--- config.mk ---
export PLATFORM = ihp-sg13g2
export DESIGN_NAME = gcd_driver
export DESIGN_NICKNAME = d
export VERILOG_FILES = /design/src/rtl/gcd_driver.sv
export SDC_FILE = /design/constraint.sdc
export NUM_CORES = 1
export LEC_CHECK = 0
export BUFFER_PORTS_ARGS = -buffer_cell sg13g2_buf_2
export CORE_UTILIZATION = 56
export CTS_CLUSTER_DIAMETER = 60
export DETAILED_ROUTE_END_ITERATION = 16
export PLACE_DENSITY = 0.95
export SYNTH_ARGS = -nofsm -noshare
export SYNTH_HDL_FRONTEND = slang
export SYNTH_SLANG_ARGS = --single-unit
--- constraint.sdc ---
create_clock -name clk -period 3.75 [get_ports clk]
set_clock_uncertainty 0.15 [all_clocks]
set_input_delay 0.375 -clock clk [delete_from_list [all_inputs] [get_ports clk]]
set_output_delay 0.375 -clock clk [all_outputs]
set_load 0.05 [all_outputs]
--- src/rtl/gcd_driver.sv ---
// Handshaking driver that hands operand pairs to a GCD unit, with a response timeout.
// Optional result checker enabled by defining GCD_DRIVER_CHECK_EN.
module gcd_driver #(
  parameter int TIMEOUT_CYCLES = 64
) (
  input  logic       clk,
  input  logic       reset,
  input  logic       req_valid,
  output logic       req_ready,
  input  logic [3:0] req_x,
  input  logic [3:0] req_y,
  output logic       gcd_start,
  output logic [3:0] gcd_x,
  output logic [3:0] gcd_y,
  input  logic [3:0] gcd_result,
  input  logic       gcd_done,
  output logic       rsp_valid,
  output logic [3:0] rsp_data,
  output logic       rsp_timeout,
  input  logic       rsp_ready,
  output logic       busy,
  output logic       check_err
);

  typedef enum logic [1:0] {IDLE, START, WAIT, RESP} state_t;

  localparam logic [7:0] TIMER_LAST = 8'(TIMEOUT_CYCLES - 1);

  state_t     state;
  logic [7:0] timer;

  always_ff @(posedge clk or negedge reset) begin
    if (!reset) begin
      state       <= IDLE;
      timer       <= 8'd0;
      req_ready   <= 1'b0;
      gcd_start   <= 1'b0;
      gcd_x       <= 4'd0;
      gcd_y       <= 4'd0;
      rsp_valid   <= 1'b0;
      rsp_data    <= 4'd0;
      rsp_timeout <= 1'b0;
      busy        <= 1'b0;
    end else begin
      gcd_start <= 1'b0;
      case (state)
        IDLE: begin
          req_ready <= 1'b1;
          busy      <= 1'b0;
          if (req_valid && req_ready) begin
            gcd_x     <= req_x;
            gcd_y     <= req_y;
            req_ready <= 1'b0;
            busy      <= 1'b1;
            if (req_x != 4'd0 && req_y != 4'd0) begin
              gcd_start <= 1'b1;
              state     <= START;
            end else begin
              // gcd(0,n) = n, so the unit is bypassed entirely
              rsp_data    <= req_x | req_y;
              rsp_timeout <= 1'b0;
              rsp_valid   <= 1'b1;
              state       <= RESP;
            end
          end
        end
        START: begin
          timer <= 8'd0;
          state <= WAIT;
        end
        WAIT: begin
          if (gcd_done) begin
            rsp_data    <= gcd_result;
            rsp_timeout <= 1'b0;
            rsp_valid   <= 1'b1;
            state       <= RESP;
          end else if (timer == TIMER_LAST) begin
            rsp_data    <= 4'd0;
            rsp_timeout <= 1'b1;
            rsp_valid   <= 1'b1;
            state       <= RESP;
          end else begin
            timer <= timer + 8'd1;
          end
        end
        RESP: begin
          if (rsp_ready) begin
            rsp_valid <= 1'b0;
            req_ready <= 1'b1;
            busy      <= 1'b0;
            state     <= IDLE;
          end
        end
        default: state <= IDLE;
      endcase
    end
  end

`ifdef GCD_DRIVER_CHECK_EN
  logic bad_result;

  always_comb begin
    bad_result = 1'b0;
    if (gcd_result == 4'd0)
      bad_result = 1'b1;
    else if ((gcd_x % gcd_result) != 4'd0 || (gcd_y % gcd_result) != 4'd0)
      bad_result = 1'b1;
  end

  always_ff @(posedge clk or negedge reset) begin
    if (!reset)
      check_err <= 1'b0;
    else if (state == WAIT && gcd_done && bad_result)
      check_err <= 1'b1;
  end
`else
  assign check_err = 1'b0;
`endif

endmodule

==> flow_summary.json, run 1 <==
{
  "synthTopCellsByArea": "dfrbpq_1, mux2_1, nor2_1",
  "endpoint": "rsp_data[1]",
  "crit_path_start": "timer[0]",
  "finalHoldViolations": 0,
  "ys_types": 23,
  "reg2reg_setup_slack_ns": 2.00,
  "start_util_pct": 60.6,
  "ff2ff_path_depth": 4,
  "drive_above_1_share_pct": 23.6,
  "wl_per_cell_um": 28.4,
  "p_leak_nw": 92.7,
  "rsz0062_at_grt": "false",
  "postCtsSetupRepairBufs": 0,
  "finalSetupViolations": 0,
  "peakVddDrop_mv": 2.94,
  "cts-resized-gates": 0,
  "cts_buffer_depth": 2,
  "slew_violations": 0,
  "coreArea_um2": 3920,
  "io_buffer_count": 33,
  "period_share_pct": 46.6,
  "drtIter0Drc": 110,
  "syn_nets": 143,
  "cts_hold_buffers": 0,
  "powerDensity_nw_per_um2": 398,
  "clock_latency_ns": 0.20,
  "n_tap_cell": 0,
  "grt_use_total_pct": 7.05,
  "min_path_type": "reg2reg",
  "die_w_um": 100,
  "setup_tns_ns": 0,
  "ys_seq_elements": 27,
  "synth_top_area_share_pct": 55.7,
  "worstMarginPinSlew_ns": 0.509,
  "criticalPathCategory": "reg2reg",
  "syn-cell-area_um2": 2370,
  "hp-start": "gcd_x[3]",
  "cts.htree.levels": 2,
  "synth_seq_area_share_pct": 55.7,
  "startpoint_type": "register",
  "ios": 35,
  "clk_pin_slew_worst_paths_ns": 0.08,
  "place.detailed.hpwl_um": 3810,
  "drv_fanout": 0,
  "std_cell_rows": 16,
  "final_common_cell": "buf_2",
  "synthCells": 126,
  "endpoint_kind": "register",
  "finalCriticalPeriod_ns": 1.75,
  "dieArea_um2": 10000,
  "area_growth_pct": 14.6,
  "dr.pass1.iters": 4,
  "fill_cells": 173,
  "root_buffer": "buf_2",
  "first_global_vias": 1086,
  "worstReg2RegStart": "timer[0]",
  "cap_violations": 0,
  "final_nets": 183,
  "overflow": 0,
  "grt_pass1_wl_um": 7390,
  "synth_area_leader_cell": "dfrbpq_1",
  "routed_via_density": 6.59,
  "tritoncts": "done",
  "grt_start_max_net_pins": 9,
  "mostFrequentLayoutCells": "buf_2, dfrbpq_1, mux2_1, nor2_1, nand2_1",
  "ys.warnings.count": 1,
  "timing.rr.end": "rsp_data[1]",
  "die_h_um": 100,
  "cp.arrival_ns": 1.69,
  "diodes": 0,
  "drc_errors": 0,
  "clock-sinks": 27,
  "globalplace.congestion": 0.440,
  "num_vias": 1088,
  "avgSynthCellArea_um2": 18.8,
  "cp.required_ns": 3.69,
  "wl_um": 4680,
  "status": "finished, final reports clean",
  "ant_nets": 0,
  "antenna_found_initial": 0,
  "utilization_pct": 69.4,
  "path_max_fanout": 6,
  "fmax_ghz": 0.572,
  "cts_buffers": 5,
  "max-slew-margin-rel_pct": 79.7
}
==> synthesized netlist by cell type <==
cell and n:
buf_1 4, inv_1 7, nand3b_1 2, a21o_1 2, nor2b_1 2, a221oi_1 3
buf_2 2, dfrbpq_1 27, nand2_1 9, a21oi_1 7, nor2_1 12, and2_1 6
o21ai_1 4, nand3_1 3, nor3_1 6, tielo 1, and4_2 1, mux2_1 18
nor4_1 2, nand2b_1 2, nand4_1 3, and3_1 1, and4_1 2
==> power breakdown <==
part / switching, W / internal, W / total [W]
clock: 0.0000559 / 0.0000277 / 0.0000837
sequential: 0.0000473 / 0.000535 / 0.000583
combinational: 0.000263 / 0.000153 / 0.000416
==> state kept, by name, summed over array words and instances, names as in the netlist, 2 cells and up <==
register,flops
timer,8
gcd_x,4
gcd_y,4
rsp_data,4
state,2
==> critical path, cell delays in order (launching register included) <==
cell,delay [ns]
dfrbpq_1,0.24
and4_2,0.22
nand4_1,0.27
a221oi_1,0.50
mux2_1,0.26
==> logic make-up (layout without fill, tap and decap cells) <==
| kind of cell | count (synthesis) | after routing | synth area share, % |
|---|---|---|---|
| AO/OA/AOI/OAI | 16 | 16 | 7.11 |
| flip-flops | 27 | 27 | 55.7 |
| multiplexers | 18 | 18 | 13.8 |
| other | 1 | 1 | 0.306 |
| buffers and inverters | 13 | 52 | 3.59 |
| AND/OR/NAND/NOR | 51 | 51 | 19.5 |
==> area by class of cell <==
class / instances / area (um2) / area share (%)
clock buffer: 5 / 45.4 / 1.67
clock inverter: 1 / 5.44 / 0.200
inverter: 7 / 38.1 / 1.40
multi-input combinational: 85 / 958 / 35.2
sequential: 27 / 1320 / 48.6
tie: 1 / 7.26 / 0.267
timing repair buffer: 39 / 343 / 12.6
==> stage by stage <==
| stage | std cells | hold WS, ns | power, W | setup slack (ns) | area (um2) |
|---|---|---|---|---|---|
| after CTS | 165 | 0.179 | 0.00108 | 2.05 | 2720 |
| final | 165 | 0.179 | 0.00108 | 2.00 | 2720 |
| after floorplan | 126 | 0.140 | 0.000883 | 2.42 | 2370 |
| after detailed placement | 159 | 0.160 | 0.00101 | 2.06 | 2670 |
| after global placement | 159 | 0.147 | 0.000987 | 2.14 | 2670 |
| after global routing | 165 | 0.164 | 0.00113 | 1.91 | 2720 |
==> metal layers <==
metal,routed length [um],track usage (%)
Metal2,2690,19.5
Metal5,0,0
Metal4,266,0.647
Metal3,1730,9.42
==> worst min path at each step <==
stage / to / slack [ns] / depth (start not counted)
after detailed placement: gcd_x[3] / 0.16 / 1
after global placement: gcd_start / 0.15 / 1
after floorplan: timer[4] / 0.14 / 2
final: gcd_x[3] / 0.18 / 1
after global routing: gcd_start / 0.16 / 2
after CTS: gcd_x[3] / 0.18 / 1
(Power assumes the default switching activity.)
==> inputs of run 2 (changes only) <==
--- a/config.mk
+++ b/config.mk
@@ -6,10 +6,10 @@
 export NUM_CORES = 1
 export LEC_CHECK = 0
 export BUFFER_PORTS_ARGS = -buffer_cell sg13g2_buf_2
-export CORE_UTILIZATION = 56
+export CORE_UTILIZATION = 48
 export CTS_CLUSTER_DIAMETER = 60
 export DETAILED_ROUTE_END_ITERATION = 16
-export PLACE_DENSITY = 0.95
+export PLACE_DENSITY = 0.89
 export SYNTH_ARGS = -nofsm -noshare
 export SYNTH_HDL_FRONTEND = slang
 export SYNTH_SLANG_ARGS = --single-unit
==> constraint.sdc (replaced) <==
create_clock -name clk -period 1.51 [get_ports clk]
set_clock_uncertainty 0.15 [all_clocks]
set_input_delay 0.151 -clock clk [delete_from_list [all_inputs] [get_ports clk]]
set_output_delay 0.151 -clock clk [all_outputs]
set_load 0.05 [all_outputs]
==> run 2 against run 1 <==
Die area up 11%. Hold slack worse by 0.17 ns. Core utilization shrank 10 points. Global-route usage down 1.1 points. Sequential power grew 150%.
==> flow_summary.json, run 2 (same netlist as run 1, synthesis figures left out) <==
{
  "place_area_um2": 2700,
  "wl_metal4_um": 163,
  "holdPathStages": 3,
  "final_nets": 189,
  "fin_ws_ns": 0.117,
  "n_tap_cell": 0,
  "dr.pass1.iters": 4,
  "wirelength_metal2_um": 2400,
  "startpoint_type": "input port",
  "ant_nets": 0,
  "grt_pass1_wl_um": 7120,
  "powerDensity_nw_per_um2": 980,
  "seqPwrFrac_pct": 52.3,
  "slew_violations": 0,
  "switching_share_pct": 32.7,
  "drc_errors": 0,
  "comb_power_share_pct": 38.0,
  "tritoncts": "done",
  "dieArea_um2": 11100,
  "worstReg2RegStart": "timer[2]",
  "die_h_um": 105,
  "endpoint_kind": "register",
  "status": "finished, final reports clean",
  "largest_register": "timer",
  "die_w_um": 105,
  "wl_per_cell_um": 26.3,
  "p_sw_w": 0.000899,
  "clock_power_share_pct": 9.8,
  "coreArea_um2": 4740,
  "power.total_w": 0.00275,
  "wl_metal3_um": 1940,
  "peakVddDrop_mv": 4.15,
  "drtIter0Drc": 96,
  "cts_buffer_depth": 2,
  "wl_um": 4500,
  "ios": 35,
  "clock_latency_ns": 0.19,
  "finalHoldViolations": 0,
  "finalCriticalPeriod_ns": 1.39,
  "grt_use_total_pct": 5.97,
  "place.detailed.hpwl_um": 3660,
  "rsz0062_at_grt": "false",
  "mostFrequentLayoutCells": "buf_2, dfrbpq_1, mux2_1, nor2_1",
  "min_path_type": "in2reg",
  "holdWs_ns": 0.0103,
  "drv_fanout": 0,
  "cp.arrival_ns": 1.32,
  "ff2ff_path_depth": 5,
  "io_buffer_count": 33,
  "area_growth_pct": 18.4,
  "period_share_pct": 92.2,
  "antenna_found_initial": 0,
  "root_buffer": "buf_4",
  "worstMarginPinSlew_ns": 0.326,
  "cts.htree.levels": 2,
  "timing.rr.end": "rsp_data[3]",
  "grt_start_max_net_pins": 9,
  "routed_via_density": 6.23,
  "criticalPathCategory": "in2reg",
  "first_global_vias": 1079,
  "hp-start": "rsp_ready",
  "clock-sinks": 27,
  "finalInstanceArea_um2": 2810,
  "final_common_cell": "buf_2",
  "max-slew-margin-rel_pct": 87.0,
  "path_max_fanout": 8,
  "place_ws_ns": 0.119,
  "std_cell_rows": 18,
  "num_vias": 1066,
  "start_util_pct": 50.1,
  "cap_violations": 0,
  "diodes": 0,
  "drive_above_1_share_pct": 23.4,
  "setup_tns_ns": 0,
  "largest_register_ffs": 8,
  "power.internal_w": 0.00185,
  "overflow": 0,
  "p_leak_nw": 138,
  "fmax_ghz": 0.718,
  "min_delay_worst_endpoint": "state[0]",
  "cts_buffers": 5,
  "reg2reg_setup_slack_ns": 0.14,
  "globalplace.congestion": 0.458,
  "clk_pin_slew_worst_paths_ns": 0.05,
  "finalSetupViolations": 0,
  "cp.required_ns": 1.44
}
-- run 2: changes by cell type in the layout (fill, tap and decap cells not counted) --
cell	change
buf_4	+5
buf_2	-4
buf_1	+3
dlygate4sd3_1	+2
-- run 2: power by group through the flow --
stage          combinational [W]  clock (W)  sequential, W
2_1_floorplan           0.000417          0        0.00178
3_3_place_gp             0.00102          0        0.00144
3_5_place_dp             0.00104          0        0.00146
4_1_cts                  0.00105   0.000279        0.00144
5_1_grt                  0.00112   0.000312        0.00146
6_report                 0.00105   0.000269        0.00144
-- run 2: routing by layer --
| layer | global-route usage, % | share of wire [%] |
|---|---|---|
| Metal2 | 16.2 | 53 |
| Metal5 | 0 | 0 |
| Metal3 | 8.51 | 43 |
| Metal4 | 0.222 | 3.6 |
-- run 2: how the worst max path moves through the flow --
stage | endpoint | cells past startpoint | start
3_3_place_gp | rsp_data[1] | 5 | timer[0]
2_1_floorplan | rsp_data[0] | 5 | timer[0]
4_1_cts | rsp_data[3] | 5 | timer[2]
6_report | gcd_y[2] | 6 | req_valid
5_1_grt | rsp_data[3] | 5 | timer[0]
3_5_place_dp | rsp_data[3] | 5 | timer[2]
-- run 2: repair_timing --
| item | in CTS | in global routing |
|---|---|---|
| setup endpoints to repair | 0 | 5 |
| hold buffers | 1 | 1 |
| hold endpoints to repair | 1 | 2 |
| setup buffers | 0 | 0 |
| resized for setup | 0 | 1 |
-- run 2: layout make-up --
class	instances	area, um2
Sequential cell	27	1320
Multi-Input combinational cell	85	958
Fill cell	231	1930
Clock inverter	1	5.44
Tie cell	1	7.26
Timing Repair Buffer	45	406
Clock buffer	5	72.6
Inverter	7	38.1
-- run 2: worst max-delay path, cell delays in order --
cell and delay [ns]:
dlygate4sd3_1 0.35, buf_2 0.08, nand2_1 0.11, nor3_1 0.16
buf_1 0.26, mux2_1 0.22
-- run 2: through the flow --
step	std cells	util [%]
2_1_floorplan	126	-
3_3_place_gp	163	57.0
3_5_place_dp	163	57.0
4_1_cts	170	59.0
5_1_grt	171	59.3
6_report	171	59.3
==> inputs of run 3 (changes only) <==
--- a/config.mk
+++ b/config.mk
@@ -6,10 +6,11 @@
 export NUM_CORES = 1
 export LEC_CHECK = 0
 export BUFFER_PORTS_ARGS = -buffer_cell sg13g2_buf_2
-export CORE_UTILIZATION = 48
+export CORE_UTILIZATION = 40
 export CTS_CLUSTER_DIAMETER = 60
 export DETAILED_ROUTE_END_ITERATION = 16
-export PLACE_DENSITY = 0.89
+export PLACE_DENSITY = 0.74
+export SLEW_MARGIN = 5
 export SYNTH_ARGS = -nofsm -noshare
 export SYNTH_HDL_FRONTEND = slang
 export SYNTH_SLANG_ARGS = --single-unit
==> run 3 against run 2 <==
Clock power down 2%. Sequential share of layout area is 0.31 points higher. Hold slack improved by 0.0061 ns. Core utilization decreased by 11 points. First-iteration DRC count shrank 38%. Sequential cell count stayed put. Via count shrank 3.6%. Critical endpoint is now rsp_timeout.
==> flow_summary.json, run 3 (same netlist as run 1, synthesis figures left out) <==
{
  "cts_hold_buffers": 1,
  "cp.required_ns": 1.44,
  "drc_errors": 0,
  "die_w_um": 112,
  "overflow": 0,
  "worstReg2RegStart": "timer[0]",
  "cts_buffer_depth": 2,
  "root_buffer": "buf_4",
  "drv_fanout": 0,
  "cts_buffers": 5,
  "antenna_found_initial": 0,
  "fill_cells": 336,
  "cts.htree.levels": 2,
  "postCtsSetupRepairBufs": 0,
  "finalCriticalPeriod_ns": 1.41,
  "multi_input_area_um2": 958,
  "clock-sinks": 27,
  "wl_per_cell_um": 24.9,
  "p_leak_nw": 199,
  "cts-resized-gates": 0,
  "ff2ff_path_depth": 5,
  "cap_violations": 0,
  "area_growth_pct": 17.7,
  "largest_register_ffs": 8,
  "rsz0062_at_grt": "false",
  "endpoint_kind": "register",
  "wl_um": 4230,
  "comb_power_share_pct": 37.7,
  "tritoncts": "done",
  "timing.rr.end": "rsp_timeout",
  "crit_path_start": "timer[0]",
  "peakVddDrop_mv": 3.58,
  "powerDensity_nw_per_um2": 980,
  "n_tap_cell": 0,
  "clock_latency_ns": 0.19,
  "std_cell_rows": 20,
  "startpoint_type": "register",
  "endpoint": "rsp_timeout",
  "coreArea_um2": 5770,
  "final_common_cell": "buf_2",
  "path_max_fanout": 6,
  "period_share_pct": 93.4,
  "drive_above_1_share_pct": 22.9,
  "finalSetupViolations": 0,
  "worstMarginPinSlew_ns": 0.301,
  "p_sw_w": 0.000887,
  "grt_start_max_net_pins": 9,
  "setup_tns_ns": 0,
  "first_global_vias": 1062,
  "ios": 35,
  "grt_use_total_pct": 4.83,
  "mostFrequentLayoutCells": "buf_2, dfrbpq_1, mux2_1, nor2_1, buf_1",
  "criticalPathCategory": "reg2reg",
  "max-slew-margin-rel_pct": 88.0,
  "cp.arrival_ns": 1.34,
  "seqPwrFrac_pct": 52.7,
  "status": "finished, final reports clean",
  "min_path_type": "in2reg",
  "num_vias": 1028,
  "ant_nets": 0,
  "slew_violations": 0,
  "start_util_pct": 41.1,
  "final_nets": 188,
  "fmax_ghz": 0.709,
  "place.detailed.hpwl_um": 3480,
  "globalplace.congestion": 0.484,
  "largest_register": "timer",
  "die_h_um": 112,
  "drtIter0Drc": 60,
  "diodes": 0,
  "routed_via_density": 6.05,
  "dieArea_um2": 12500,
  "reg2reg_setup_slack_ns": 0.1,
  "dr.pass1.iters": 4,
  "power.internal_w": 0.00185,
  "io_buffer_count": 33,
  "finalHoldViolations": 0,
  "switching_share_pct": 32.4,
  "clk_pin_slew_worst_paths_ns": 0.05,
  "clock_power_share_pct": 9.7,
  "grt_pass1_wl_um": 6620,
  "regArea_um2": 1320,
  "holdWs_ns": 0.0164
}
-- run 3: final cells by class --
cell class | instances | share of cell area, %
inverter | 7 | 1.36
sequential | 27 | 47.4
timing repair buffer | 44 | 13.9
clock inverter | 1 | 0.195
multi-input combinational | 85 | 34.3
tie | 1 | 0.260
clock buffer | 5 | 2.60
-- run 3: through the flow --
| stage | util [%] | cell area [um2] | setup slack, ns | std cells | total power, W |
|---|---|---|---|---|---|
| floorplan | - | 2370 | 0.180 | 126 | 0.00219 |
| global placement | 46.8 | 2700 | 0.170 | 163 | 0.00247 |
| detailed placement | 46.8 | 2700 | 0.0925 | 163 | 0.00249 |
| CTS | 48.4 | 2790 | 0.0906 | 170 | 0.00276 |
| global route | 48.4 | 2790 | 0.0355 | 170 | 0.00287 |
| finish | 48.4 | 2790 | 0.100 | 170 | 0.00274 |
-- run 3: power by group through the flow --
| stage | combinational [W] | sequential [W] | clock [W] |
|---|---|---|---|
| finish | 0.00103 | 0.00144 | 0.000264 |
| global route | 0.00110 | 0.00147 | 0.000298 |
| CTS | 0.00104 | 0.00145 | 0.000273 |
| detailed placement | 0.00104 | 0.00146 | 0 |
| global placement | 0.00102 | 0.00145 | 0 |
| floorplan | 0.000417 | 0.00178 | 0 |
-- run 3: how the worst min path moves through the flow --
| stage | cells past startpoint | slack [ns] | start | end |
|---|---|---|---|---|
| finish | 3 | 0.02 | rsp_ready | state[0] |
| global route | 2 | 0.001 | req_y[1] | gcd_y[1] |
| CTS | 3 | 0.008 | rsp_ready | state[0] |
| detailed placement | 2 | 0.16 | busy | busy |
| global placement | 1 | 0.15 | req_ready | gcd_start |
| floorplan | 1 | 0.09 | req_valid | gcd_start |
-- run 3: layer usage --
| metal | global-route usage, % | vias up | routed length (um) |
|---|---|---|---|
| Metal1 | - | 552 | - |
| Metal2 | 13.5 | 462 | 2480 |
| Metal5 | 0 | - | 0 |
| Metal4 | 0 | 0 | 89 |
| Metal3 | 6.73 | 14 | 1660 |
-- run 3: critical path, cell delays in order, from the launching register on --
cell and delay (ns):
dfrbpq_1 0.22, and4_2 0.21, nand4_1 0.16, a221oi_1 0.17, buf_1 0.19, mux2_1 0.20
